$ cat config.mk
export PLATFORM = ihp-sg13g2
export DESIGN_NAME = control_unit
export DESIGN_NICKNAME = d
export VERILOG_FILES = /design/src/rtl/mini_src_pkg.sv /design/src/rtl/control_unit_opcode_decoder.sv /design/src/rtl/control_unit.sv
export SDC_FILE = /design/constraint.sdc
export NUM_CORES = 1
export LEC_CHECK = 0
export BUFFER_PORTS_ARGS = -buffer_cell sg13g2_buf_2
export CORE_AREA = 25 25 88 91
export DETAILED_ROUTE_END_ITERATION = 16
export DIE_AREA = 0 0 113 116
export MAX_ROUTING_LAYER = Metal4
export PLACE_DENSITY = 0.66
export SLEW_MARGIN = 40
export SYNTH_ARGS = -nofsm -noshare
export SYNTH_HDL_FRONTEND = slang
export SYNTH_SLANG_ARGS = --single-unit
export TNS_END_PERCENT = 50
$ cat constraint.sdc
create_clock -name clock -period 0.85 [get_ports clock]
set_clock_uncertainty 0.1 [all_clocks]
set_input_delay 0.17 -clock clock [delete_from_list [all_inputs] [get_ports clock]]
set_output_delay 0.17 -clock clock [all_outputs]
set_load 0.03 [all_outputs]
$ cat src/rtl/mini_src_pkg.sv
// Shared constants and types for the Mini SRC control sequencer.
// Opcodes, bus-source codes, ALU codes, sequencer states and control bundle.
package mini_src_pkg;

   localparam logic [4:0] OP_BR   = 5'b01001;
   localparam logic [4:0] OP_JR   = 5'b01010;
   localparam logic [4:0] OP_JAL  = 5'b01011;
   localparam logic [4:0] OP_NOP  = 5'b11001;
   localparam logic [4:0] OP_HALT = 5'b11010;

   localparam logic [4:0] BUS_NONE = 5'b00000;
   localparam logic [4:0] BUS_PC   = 5'b10100;
   localparam logic [4:0] BUS_ZLOW = 5'b10011;
   localparam logic [4:0] BUS_MDR  = 5'b10101;
   localparam logic [4:0] BUS_C    = 5'b01100;

   localparam logic [3:0] ALU_NONE = 4'b0000;
   localparam logic [3:0] ALU_ADD  = 4'b0011;

   localparam logic [4:0] S_IDLE = 5'd0;
   localparam logic [4:0] F_T0   = 5'd1;
   localparam logic [4:0] F_T1   = 5'd2;
   localparam logic [4:0] F_T1W  = 5'd3;
   localparam logic [4:0] F_T2   = 5'd4;
   localparam logic [4:0] DEC    = 5'd5;
   localparam logic [4:0] BR_T3  = 5'd6;
   localparam logic [4:0] BR_T4  = 5'd7;
   localparam logic [4:0] BR_T5  = 5'd8;
   localparam logic [4:0] BR_T6  = 5'd9;
   localparam logic [4:0] JR_T3  = 5'd10;
   localparam logic [4:0] JAL_T3 = 5'd11;
   localparam logic [4:0] JAL_T4 = 5'd12;
   localparam logic [4:0] S_HALT = 5'd13;

   typedef struct packed {
      logic br;
      logic jr;
      logic jal;
      logic nop;
      logic halt;
      logic illegal;
   } op_class_t;

   // Only the controls this sequencer ever asserts; the rest are tied low in the top.
   typedef struct packed {
      logic       inc_pc;
      logic       e_pc;
      logic       e_ir;
      logic       e_y;
      logic       e_z;
      logic       e_mar;
      logic       e_mdr;
      logic       e_ra;
      logic       e_con_ff;
      logic       ram_read;
      logic       mdr_read;
      logic       gra;
      logic       e_rout;
      logic       imm_sel;
      logic [3:0] alu_op;
      logic [4:0] bus_sel;
   } ctrl_t;

   function automatic logic [4:0] opcode_of(input logic [31:0] ir);
      return ir[31:27];
   endfunction

endpackage

$ cat src/rtl/control_unit_opcode_decoder.sv
// Classifies a 5-bit opcode into one-hot control-flow classes.
// Purely combinational, zero latency, no flow control.
module opcode_decoder
   import mini_src_pkg::*;
(
   input  logic [4:0] opcode,
   output op_class_t  op_class
);

   always_comb begin
      op_class = '0;
      case (opcode)
         OP_BR:   op_class.br      = 1'b1;
         OP_JR:   op_class.jr      = 1'b1;
         OP_JAL:  op_class.jal     = 1'b1;
         OP_NOP:  op_class.nop     = 1'b1;
         OP_HALT: op_class.halt    = 1'b1;
         default: op_class.illegal = 1'b1;
      endcase
   end

endmodule

$ cat src/rtl/control_unit.sv
// Hardwired Moore sequencer: fetch, decode, control-flow execute for Mini SRC.
// Fetch takes 4+MEM_WAIT cycles to DEC; stop parks the sequencer in S_IDLE at an instruction boundary.
module control_unit
   import mini_src_pkg::*;
#(
   parameter int MEM_WAIT = 1
) (
   input  logic        clock,
   input  logic        clear,
   input  logic        stop,
   input  logic [31:0] IR,
   input  logic        CON_out,
   output logic        incPC,
   output logic        e_PC,
   output logic        e_IR,
   output logic        e_Y,
   output logic        e_Z,
   output logic        e_MAR,
   output logic        e_MDR,
   output logic        e_RA,
   output logic        e_CON_FF,
   output logic        ram_read,
   output logic        ram_write,
   output logic        MDR_read,
   output logic        Gra,
   output logic        Grb,
   output logic        Grc,
   output logic        e_Rin,
   output logic        e_Rout,
   output logic        BAout,
   output logic        imm_sel,
   output logic [3:0]  ALU_op,
   output logic [4:0]  BusDataSelect,
   output logic        run,
   output logic        illegal_op
);

   localparam int CW = (MEM_WAIT > 1) ? $clog2(MEM_WAIT) : 1;

   logic [4:0]    state, nxt;
   logic [CW-1:0] wait_cnt;
   logic          wait_done;
   logic          illegal_q;
   op_class_t     op_class;
   ctrl_t         ctrl;
   logic          ir_unused;

   assign ir_unused = ^IR[26:0];
   assign wait_done = (wait_cnt == CW'(MEM_WAIT - 1));

   opcode_decoder u_dec (
      .opcode   (opcode_of(IR)),
      .op_class (op_class)
   );

   always_comb begin
      nxt = state;
      case (state)
         S_IDLE: if (!stop) nxt = F_T0;
         F_T0:   nxt = F_T1;
         F_T1:   if (wait_done) nxt = F_T1W;
         F_T1W:  nxt = F_T2;
         F_T2:   nxt = DEC;
         DEC: begin
            nxt = S_IDLE;
            if (op_class.br)                           nxt = BR_T3;
            else if (op_class.jr)                      nxt = JR_T3;
            else if (op_class.jal)                     nxt = JAL_T3;
            else if (op_class.halt)                    nxt = S_HALT;
            else if (op_class.nop || op_class.illegal) nxt = S_IDLE;
         end
         BR_T3:  nxt = BR_T4;
         BR_T4:  nxt = BR_T5;
         BR_T5:  nxt = BR_T6;
         BR_T6:  nxt = S_IDLE;
         JR_T3:  nxt = S_IDLE;
         JAL_T3: nxt = JAL_T4;
         JAL_T4: nxt = S_IDLE;
         S_HALT: nxt = S_HALT;
         default: nxt = S_IDLE;
      endcase
   end

   // illegal_op is registered so it surfaces in the S_IDLE cycle after DEC, keeping IR off the output path.
   always_ff @(posedge clock or posedge clear) begin
      if (clear) begin
         state     <= S_IDLE;
         wait_cnt  <= '0;
         illegal_q <= 1'b0;
      end else begin
         state     <= nxt;
         wait_cnt  <= (state == F_T1 && !wait_done) ? wait_cnt + CW'(1) : '0;
         illegal_q <= (state == DEC) && op_class.illegal;
      end
   end

   always_comb begin
      ctrl = '0;
      case (state)
         F_T0: begin
            ctrl.bus_sel = BUS_PC;
            ctrl.e_mar   = 1'b1;
            ctrl.inc_pc  = 1'b1;
         end
         F_T1:  ctrl.ram_read = 1'b1;
         F_T1W: begin
            ctrl.mdr_read = 1'b1;
            ctrl.e_mdr    = 1'b1;
         end
         F_T2: begin
            ctrl.bus_sel = BUS_MDR;
            ctrl.e_ir    = 1'b1;
         end
         BR_T3: begin
            ctrl.gra      = 1'b1;
            ctrl.e_rout   = 1'b1;
            ctrl.e_con_ff = 1'b1;
         end
         BR_T4: begin
            ctrl.bus_sel = BUS_PC;
            ctrl.e_y     = 1'b1;
         end
         BR_T5: begin
            ctrl.bus_sel = BUS_C;
            ctrl.imm_sel = 1'b1;
            ctrl.alu_op  = ALU_ADD;
            ctrl.e_z     = 1'b1;
         end
         BR_T6: begin
            ctrl.bus_sel = BUS_ZLOW;
            ctrl.e_pc    = CON_out;
         end
         JR_T3, JAL_T4: begin
            ctrl.gra    = 1'b1;
            ctrl.e_rout = 1'b1;
            ctrl.e_pc   = 1'b1;
         end
         JAL_T3: begin
            ctrl.bus_sel = BUS_PC;
            ctrl.e_ra    = 1'b1;
         end
         default: ctrl = '0;
      endcase
   end

   assign incPC         = ctrl.inc_pc;
   assign e_PC          = ctrl.e_pc;
   assign e_IR          = ctrl.e_ir;
   assign e_Y           = ctrl.e_y;
   assign e_Z           = ctrl.e_z;
   assign e_MAR         = ctrl.e_mar;
   assign e_MDR         = ctrl.e_mdr;
   assign e_RA          = ctrl.e_ra;
   assign e_CON_FF      = ctrl.e_con_ff;
   assign ram_read      = ctrl.ram_read;
   assign ram_write     = 1'b0;
   assign MDR_read      = ctrl.mdr_read;
   assign Gra           = ctrl.gra;
   assign Grb           = 1'b0;
   assign Grc           = 1'b0;
   assign e_Rin         = 1'b0;
   assign e_Rout        = ctrl.e_rout;
   assign BAout         = 1'b0;
   assign imm_sel       = ctrl.imm_sel;
   assign ALU_op        = ctrl.alu_op;
   assign BusDataSelect = ctrl.bus_sel;
   assign run           = (state != S_HALT);
   assign illegal_op    = illegal_q;

endmodule

==> flow_summary.json, run 1 <==
{
  "r2r-start": "state[2]",
  "yosysSeqAreaShare_pct": 24.1,
  "finalNonFillerCells": 158,
  "die_w_um": 113,
  "status": "complete, but fails checks",
  "antenna_found_initial": 0,
  "dr_wl_metal3_um": 1330,
  "coreArea_sq_um": 4010,
  "hpwlAfterDp_um": 2620,
  "cts-root-buf": "buf_2",
  "crit_fanout": 5,
  "final_cell_mix": "30 x buf_2, 29 x buf_1, 15 x buf_8",
  "numPortBuffers": 31,
  "synth_flop_cell": "dfrbpq_1",
  "relSlewSlack_pct": 93.7,
  "peakVddDrop_mv": 10.7,
  "worst_skew_pair.late_latency_ps": 140,
  "well_tap_count": 0,
  "path_clk_slew_ps": 40,
  "drc": 0,
  "end_kind": "output pin",
  "max-clock-path-buffers": 2,
  "viasPerCell": 4.75,
  "cts_tree": "built",
  "power_frac_clock_pct": 4.8,
  "die_height_um": 116,
  "drt-pass1-iter-count": 4,
  "max_stage_delay_ps": 210,
  "worstPathArrival_ps": 870,
  "cp-startpoint": "state[1]",
  "fin_nets": 195,
  "postRouteAntennaNets": 0,
  "setup-violations-final": 27,
  "cts_hold_buf": 0,
  "drv_cap": 0,
  "final_core_util_pct": 46.7,
  "p_per_area_nw_per_um2": 1480,
  "finalWirelength_um": 3320,
  "grt_max_degree": 8,
  "rrSetupSlack_ps": -150,
  "drv_fanout": 0,
  "wl_metal2_um": 1970,
  "cp.required_ps": 580,
  "synthesis.area_sq_um": 1020,
  "violations": "setup timing",
  "ys_warn_count": 1,
  "ys_seq_elements": 5,
  "clkSinkCount": 5,
  "diodes": 0,
  "finalMaxSlewViolations": 0,
  "crit-reg2reg-capture": "state[3]",
  "cts-htree-levels": 1,
  "worstMarginPinSlew_ps": 157,
  "io_pins": 66,
  "slowest_stage": "dfrbpq_2",
  "ff2ff_path_depth": 7,
  "cts_buffers": 3,
  "via_count": 750,
  "rows": 17,
  "path_class": "reg -> out",
  "syn_to_final_growth_pct": 84.1,
  "dr.first_iter.drc_count": 28,
  "grt_pass1_vias": 711,
  "worstSetupStartpointType": "register",
  "synth_cell_types": 25,
  "fmax_mhz": 876,
  "final-hold-violation-count": 0,
  "crit_end": "BusDataSelect[2]",
  "final_layout_size_suffix_gt1_share_pct": 44.9,
  "grt_usage_pct": 4.55,
  "syn_avg_cell_area_sq_um": 11.0,
  "post-route-min-period_ps": 1140,
  "gr-total-overflow": 0,
  "synthCells": 92,
  "grt_pass1_wl_um": 4770,
  "sw_frac_of_total_pct": 42.6,
  "period_share_pct": 134,
  "layout_commonest_cell": "buf_2",
  "start_util_pct": 25.3,
  "wl_metal4_um": 28,
  "power.leakage_nw": 150,
  "placed_cells": 144,
  "power_frac_comb_pct": 75.2,
  "cp_cell_sequence": "buf_2 -> xor2_1 -> a21oi_1 -> or2_2 -> buf_4",
  "die-area_sq_um": 13100,
  "fin_ws_ps": -292,
  "wire_per_inst_um": 21.0,
  "p_sw_w": 0.00118,
  "p_int_w": 0.00159,
  "gp_congestion": 0.672,
  "seqPwrFrac_pct": 20.1,
  "hold_path.class": "in -> reg",
  "rsz0062_at_grt": "yes"
}
-- registers in the layout, summed over array words and instances (netlist names) --
name	cells
illegal_op	1
state	4
-- how the worst min path moves through the flow --
stage / from / endpoint / slack [ps] / cells after the start
3_5_place_dp: state[3] / state[1] / 280 / 2
6_report: stop / state[0] / 160 / 4
5_1_grt: stop / state[0] / 180 / 4
2_1_floorplan: IR[31] / state[1] / 220 / 3
3_3_place_gp: state[3] / state[1] / 280 / 2
4_1_cts: stop / state[0] / 150 / 4
-- cell families after synthesis --
logic type,synth area share (%)
other,0.714
DFF,24.1
buffers and inverters,18.2
and+or+nand+nor,36.4
AOI/OAI and AO/OA,16.2
xor gates and xnor gates,4.29
-- per-layer routing --
metal	track usage, %	part of all wire [%]
Metal2	8.72	59
Metal4	0	0.84
Metal5	-	0
Metal3	4.84	40
-- final cells by class --
type	instances	area (sq um)
clock inverter	1	5.44
tie	7	50.8
multi-input combinational	63	653
inverter	5	29.0
timing repair buffer	74	853
fill	250	2140
clock buffer	3	27.2
sequential	5	252
-- metrics by stage --
stage / setup slack (ps) / TNS (ps) / total power (W) / cell area, sq um / hold WS (ps)
4_1_cts: -296 / -5550 / 0.00252 / 1730 / 150
2_1_floorplan: -213 / -2390 / 0.00170 / 1160 / 215
5_1_grt: -355 / -7250 / 0.00296 / 1870 / 175
3_5_place_dp: -148 / -3050 / 0.00211 / 1470 / 283
3_3_place_gp: -127 / -2700 / 0.00209 / 1470 / 280
6_report: -292 / -5680 / 0.00278 / 1870 / 157
-- critical path, delay by kind of cell, from the launching register on --
family,cells,cell delay (ps)
AOI/OAI and AO/OA,1,50
xor gates and xnor gates,1,130
buffers and inverters,2,190
DFF,1,210
and+or+nand+nor,1,140
-- power groups by stage --
stage                     Sequential [W]  Combinational (W)  Clock [W]
after floorplan                 0.000541            0.00116          0
after global placement          0.000563            0.00153          0
after detailed placement        0.000564            0.00155          0
after CTS                       0.000566            0.00182   0.000137
after global routing            0.000569            0.00224   0.000149
final                           0.000558            0.00209   0.000132
-- synthesized netlist by cell type, types with 2 or more instances --
master	instances	area, sq um
buf_1	14	102
nor2_1	13	94.3
nand2_1	9	65.3
a21oi_1	6	54.4
nor2b_1	6	54.4
dfrbpq_1	5	245
inv_1	5	27.2
o21ai_1	5	45.4
nand2b_1	4	36.3
a221oi_1	3	43.5
nor3_1	3	27.2
a22oi_1	2	21.7
and2_1	2	18.1
buf_2	2	18.1
or2_1	2	18.1
xor2_1	2	29.0
-- repair_timing --
action | 4_1_cts | 5_1_grt
endpoints found under the setup margin | 27 | 27
resized for setup | 33 | 17
setup buffers | 4 | 6
pin swaps | 7 | 8
Note: power is estimated with default switching activity, not from simulation.
==> run 2: changes to the inputs <==
--- a/config.mk
+++ b/config.mk
@@ -9,6 +9,7 @@
 export CORE_AREA = 25 25 88 91
 export DETAILED_ROUTE_END_ITERATION = 16
 export DIE_AREA = 0 0 113 116
+export GPL_ROUTABILITY_DRIVEN = 0
 export MAX_ROUTING_LAYER = Metal4
 export PLACE_DENSITY = 0.66
 export SLEW_MARGIN = 40
==> constraint.sdc (replaced) <==
create_clock -name clock -period 0.85 [get_ports clock]
set_clock_uncertainty 0.1 [all_clocks]
set_input_delay 0 -clock clock [delete_from_list [all_inputs] [get_ports clock]]
set_output_delay 0 -clock clock [all_outputs]
set_load 0.03 [all_outputs]
==> flow_summary.json, run 2 (same netlist as run 1, synthesis figures left out) <==
{
  "status": "complete, but fails checks",
  "violations": "setup timing",
  "hold_path_depth": 4,
  "start_util_pct": 25.3,
  "cts_tree": "built",
  "die-area_sq_um": 13100,
  "die_w_um": 113,
  "die_height_um": 116,
  "rows": 17,
  "worstMarginPinSlew_ps": 158,
  "viasPerCell": 4.85,
  "multi_input_area_sq_um": 637,
  "diodes": 0,
  "gr-total-overflow": 0,
  "clkSinkCount": 5,
  "cp.required_ps": 750,
  "finalWirelength_um": 3350,
  "dr_wl_metal3_um": 1160,
  "coreArea_sq_um": 4010,
  "fmax_mhz": 1020,
  "grt_usage_pct": 4.75,
  "finalNonFillerCells": 150,
  "hold_path.class": "in -> reg",
  "post-route-min-period_ps": 979,
  "max-clock-path-buffers": 2,
  "dr.first_iter.drc_count": 60,
  "drt-pass1-iter-count": 4,
  "final-hold-violation-count": 0,
  "rrSetupSlack_ps": -40,
  "numPortBuffers": 31,
  "drc": 0,
  "final-seq-area_sq_um": 252,
  "cts-htree-levels": 1,
  "wl_metal4_um": 47,
  "max_stage_delay_ps": 220,
  "setup-violations-final": 26,
  "stdcell_area_sq_um": 1810,
  "finalMaxSlewViolations": 0,
  "largest_reg_flops": 4,
  "path_class": "reg -> out",
  "relSlewSlack_pct": 93.7,
  "wl_metal2_um": 2130,
  "p_per_area_nw_per_um2": 1460,
  "layout_commonest_cell": "buf_2",
  "cp_cell_sequence": "xor2_1 -> and2_1 -> nor2_1 -> nor2_2 -> buf_4",
  "grt_max_degree": 9,
  "worstSetupStartpointType": "register",
  "drv_cap": 0,
  "antenna_found_initial": 0,
  "io_pins": 66,
  "ff2ff_path_depth": 6,
  "final_layout_size_suffix_gt1_share_pct": 42.0,
  "postRouteAntennaNets": 0,
  "top_register": "state",
  "crit-reg2reg-capture": "state[0]",
  "r2r-start": "state[2]",
  "fin_ws_ps": -129,
  "path_clk_slew_ps": 30,
  "syn_to_final_growth_pct": 77.7,
  "fin_nets": 187,
  "finalSetupTns_ps": -1860,
  "placed_cells": 134,
  "drv_fanout": 0,
  "crit_fanout": 7,
  "via_count": 727,
  "well_tap_count": 0,
  "min_from": "stop",
  "peakVddDrop_mv": 9.37,
  "grt_pass1_vias": 727,
  "worstPathArrival_ps": 880,
  "final_cell_mix": "30 x buf_2, 25 x buf_1, 9 x nor2_1",
  "placed_area_sq_um": 1390,
  "holdPathEnd": "state[0]",
  "end_kind": "output pin",
  "cts_buffers": 3,
  "hpwlAfterDp_um": 2700,
  "cts_hold_buf": 0,
  "rsz0062_at_grt": "yes",
  "slowest_stage": "dfrbpq_2",
  "cts-root-buf": "buf_2",
  "grt_pass1_wl_um": 5000,
  "period_share_pct": 115,
  "wire_per_inst_um": 22.3,
  "power.leakage_nw": 153,
  "fillCellCount": 252,
  "worst_skew_pair.late_latency_ps": 130,
  "top_layer": "Metal4"
}
[run 2: cell types whose count changed in the layout (fill, tap and decap cells not counted), sizes merged]
| cell | before | now |
|---|---|---|
| buf | 77 | 69 |
[run 2: layout make-up]
| class | count | share of cell area, % |
|---|---|---|
| repair buffers | 66 | 44.2 |
| multi-input cells | 63 | 35.3 |
| flip-flops and latches | 5 | 14.0 |
| tie cells | 7 | 2.81 |
| inverters | 5 | 1.91 |
| clock buffers | 3 | 1.51 |
| clock inverters | 1 | 0.302 |
[run 2: worst max path at each step]
stage / from / to / slack, ps / cells after the start
floorplan: state[1] / e_Rout / -70 / 6
global placement: state[2] / state[0] / -30 / 5
detailed placement: state[2] / state[0] / -60 / 5
CTS: state[2] / Gra / -140 / 5
global route: state[2] / e_Rout / -190 / 5
finish: state[2] / e_Rout / -130 / 5
[run 2: repair_timing]
item                                   4_1_cts  5_1_grt
resized for setup                           39        5
pin swaps                                    3        6
setup buffers                                7        5
setup endpoints to repair                   27       27
endpoints found under the hold margin        0        0
[run 2: critical path: cells and delay by family (launching register included)]
family / cells / cell delay, ps
simple gates: 3 / 250
flops: 1 / 220
xor+xnor: 1 / 140
buf+inv: 1 / 130
[run 2: routing by layer]
metal,track usage (%),vias to the layer above
Metal2,10.4,315
Metal1,-,399
Metal5,-,-
Metal3,4.06,13
Metal4,0,0
[run 2: power by group]
| group | internal, W | switching, W | total (W) |
|---|---|---|---|
| Combinational | 0.000928 | 0.00102 | 0.00195 |
| Sequential | 0.000471 | 0.0000870 | 0.000558 |
| Clock | 0.0000725 | 0.0000506 | 0.000123 |
| Total | 0.00147 | 0.00116 | 0.00263 |
[run 2: stage by stage]
step	total power, W	setup WS, ps	utilization (%)	hold WS (ps)
finish	0.00263	-129	45.0	6.97
global route	0.00282	-188	45.0	36.1
CTS	0.00254	-139	42.7	12.6
detailed placement	0.00209	-56.0	34.7	157
global placement	0.00207	-30.9	34.7	145
floorplan	0.00154	-73.0	-	45.2
==> run 3: changes to the inputs <==
--- a/config.mk
+++ b/config.mk
@@ -6,12 +6,12 @@
 export NUM_CORES = 1
 export LEC_CHECK = 0
 export BUFFER_PORTS_ARGS = -buffer_cell sg13g2_buf_2
-export CORE_AREA = 25 25 88 91
+export CORE_MARGIN = 25
+export CORE_UTILIZATION = 25
 export DETAILED_ROUTE_END_ITERATION = 16
-export DIE_AREA = 0 0 113 116
 export GPL_ROUTABILITY_DRIVEN = 0
 export MAX_ROUTING_LAYER = Metal4
-export PLACE_DENSITY = 0.66
+export PLACE_DENSITY = 0.64
 export SLEW_MARGIN = 40
 export SYNTH_ARGS = -nofsm -noshare
 export SYNTH_HDL_FRONTEND = slang
==> flow_summary.json, run 3 (same netlist as run 1, synthesis figures left out) <==
{
  "die-area_sq_um": 12900,
  "final-hold-violation-count": 0,
  "finalSetupTns_ps": -3010,
  "finalMaxSlewViolations": 0,
  "clkSinkCount": 5,
  "cp-startpoint": "state[2]",
  "worst_skew_pair.late_latency_ps": 150,
  "cts_tree": "built",
  "rows": 16,
  "hold_path_depth": 4,
  "drt-pass1-iter-count": 4,
  "crit-reg2reg-capture": "state[3]",
  "worstMarginPinSlew_ps": 147,
  "cp.required_ps": 750,
  "path_class": "reg -> out",
  "cts_buffers": 3,
  "drv_fanout": 0,
  "status": "complete, but fails checks",
  "io_pins": 66,
  "slowest_stage": "dfrbpq_2",
  "placed_area_sq_um": 1350,
  "grt_usage_pct": 5.08,
  "final-seq-area_sq_um": 252,
  "start_util_pct": 26.7,
  "fmax_mhz": 961,
  "path_clk_slew_ps": 40,
  "antenna_found_initial": 0,
  "rsz0062_at_grt": "yes",
  "die_w_um": 114,
  "grt_pass1_wl_um": 4980,
  "power.leakage_nw": 138,
  "cpMostUsedCell": "buf_8",
  "setup-violations-final": 26,
  "numPortBuffers": 31,
  "dr_wl_metal3_um": 1530,
  "max-clock-path-buffers": 2,
  "wl_metal2_um": 2270,
  "cts-htree-levels": 1,
  "p_per_area_nw_per_um2": 1580,
  "layout_commonest_cell": "buf_1",
  "stdcell_area_sq_um": 1940,
  "fin_ws_ps": -191,
  "syn_to_final_growth_pct": 91.2,
  "worstSetupStartpointType": "register",
  "end_kind": "output pin",
  "coreArea_sq_um": 3800,
  "top_register": "state",
  "path_buf_inv": 3,
  "r2r-start": "state[2]",
  "placed_cells": 131,
  "top_layer": "Metal4",
  "diodes": 0,
  "period_share_pct": 122,
  "cp_cell_sequence": "buf_2 -> nand2b_1 -> nor3_2 -> buf_8 -> buf_8",
  "largest_reg_flops": 4,
  "fillCellCount": 223,
  "rrSetupSlack_ps": -150,
  "relSlewSlack_pct": 94.1,
  "min_from": "IR[31]",
  "max_stage_delay_ps": 220,
  "cp_top_family": "buffers and inverters",
  "hold_path.class": "in -> reg",
  "via_count": 778,
  "wire_per_inst_um": 26.1,
  "final_layout_size_suffix_gt1_share_pct": 48.0,
  "fin_nets": 189,
  "dr.first_iter.drc_count": 78,
  "hpwlAfterDp_um": 2730,
  "postRouteAntennaNets": 0,
  "grt_max_degree": 8,
  "drc": 0,
  "finalWirelength_um": 3970,
  "worstPathArrival_ps": 940,
  "ff2ff_path_depth": 6,
  "drv_cap": 0,
  "wl_metal4_um": 168,
  "peakVddDrop_mv": 14.6,
  "holdPathEnd": "state[1]",
  "grt_pass1_vias": 732,
  "finalNonFillerCells": 152,
  "violations": "setup timing",
  "die_height_um": 114,
  "gr-total-overflow": 0,
  "well_tap_count": 0,
  "cts-root-buf": "buf_2",
  "post-route-min-period_ps": 1040,
  "multi_input_area_sq_um": 659,
  "viasPerCell": 5.12,
  "final_cell_mix": "23 x buf_1, 22 x buf_2, 22 x buf_8",
  "crit_fanout": 6
}
==> run 3: cell count changes in the layout (fill, tap and decap cells not counted), moves of 2 or more <==
cell / previous run / this run
a21oi_1: 5 / 3
a21oi_2: 1 / 3
buf_1: 25 / 23
buf_16: 4 / 0
buf_2: 30 / 22
buf_4: 5 / 3
buf_8: 5 / 22
nor2_1: 9 / 7
nor2_2: 5 / 7
nor2b_1: 5 / 1
nor2b_2: 1 / 5
==> run 3: how the worst max path moves through the flow <==
| stage | endpoint | slack, ps | depth (start not counted) |
|---|---|---|---|
| CTS | Gra | -130 | 5 |
| detailed placement | BusDataSelect[0] | -60 | 5 |
| global placement | state[3] | -30 | 4 |
| global route | ALU_op[0] | -250 | 5 |
| finish | ALU_op[1] | -190 | 5 |
| floorplan | e_Rout | -70 | 6 |
==> run 3: worst min-delay path, delay by kind of cell <==
kind	cells	cell delay [ps]
buffers and inverters	1	80
and+or+nand+nor	1	50
AOI/OAI and AO/OA	2	100
==> run 3: report_power, final <==
group	total [W]	internal, W	switching [W]
sequential	0.000557	0.000470	0.0000864
clock	0.000136	0.0000728	0.0000629
combinational	0.00238	0.00121	0.00117
total	0.00307	0.00176	0.00131
==> run 3: final cells by class <==
class	instances	share of cell area, %
repair buffers	68	47.2
multi-input cells	63	33.9
flip-flops and latches	5	13.0
tie cells	7	2.61
inverters	5	1.59
clock buffers	3	1.40
clock inverters	1	0.280
==> run 3: metrics by stage <==
step	hold WS (ps)	setup WS (ps)	utilization [%]	power (W)
floorplan	45.2	-73.0	-	0.00154
global route	15.7	-251	51.1	0.00325
global placement	131	-30.2	35.5	0.00200
CTS	9.14	-129	43.3	0.00250
detailed placement	135	-63.7	35.5	0.00203
finish	12.6	-191	51.1	0.00307
==> run 3: repair_timing <==
item,CTS,global route
endpoints found under the setup margin,27,26
hold endpoints to repair,1,0
hold buffers,1,0
gates resized for setup,29,43
setup buffers,9,8
pin swaps,7,14
==> run 3: metal layers <==
metal | track usage, % | vias to the layer above
Metal3 | 5.62 | 27
Metal1 | - | 405
Metal4 | 0 | 0
Metal5 | - | -
Metal2 | 9.46 | 346
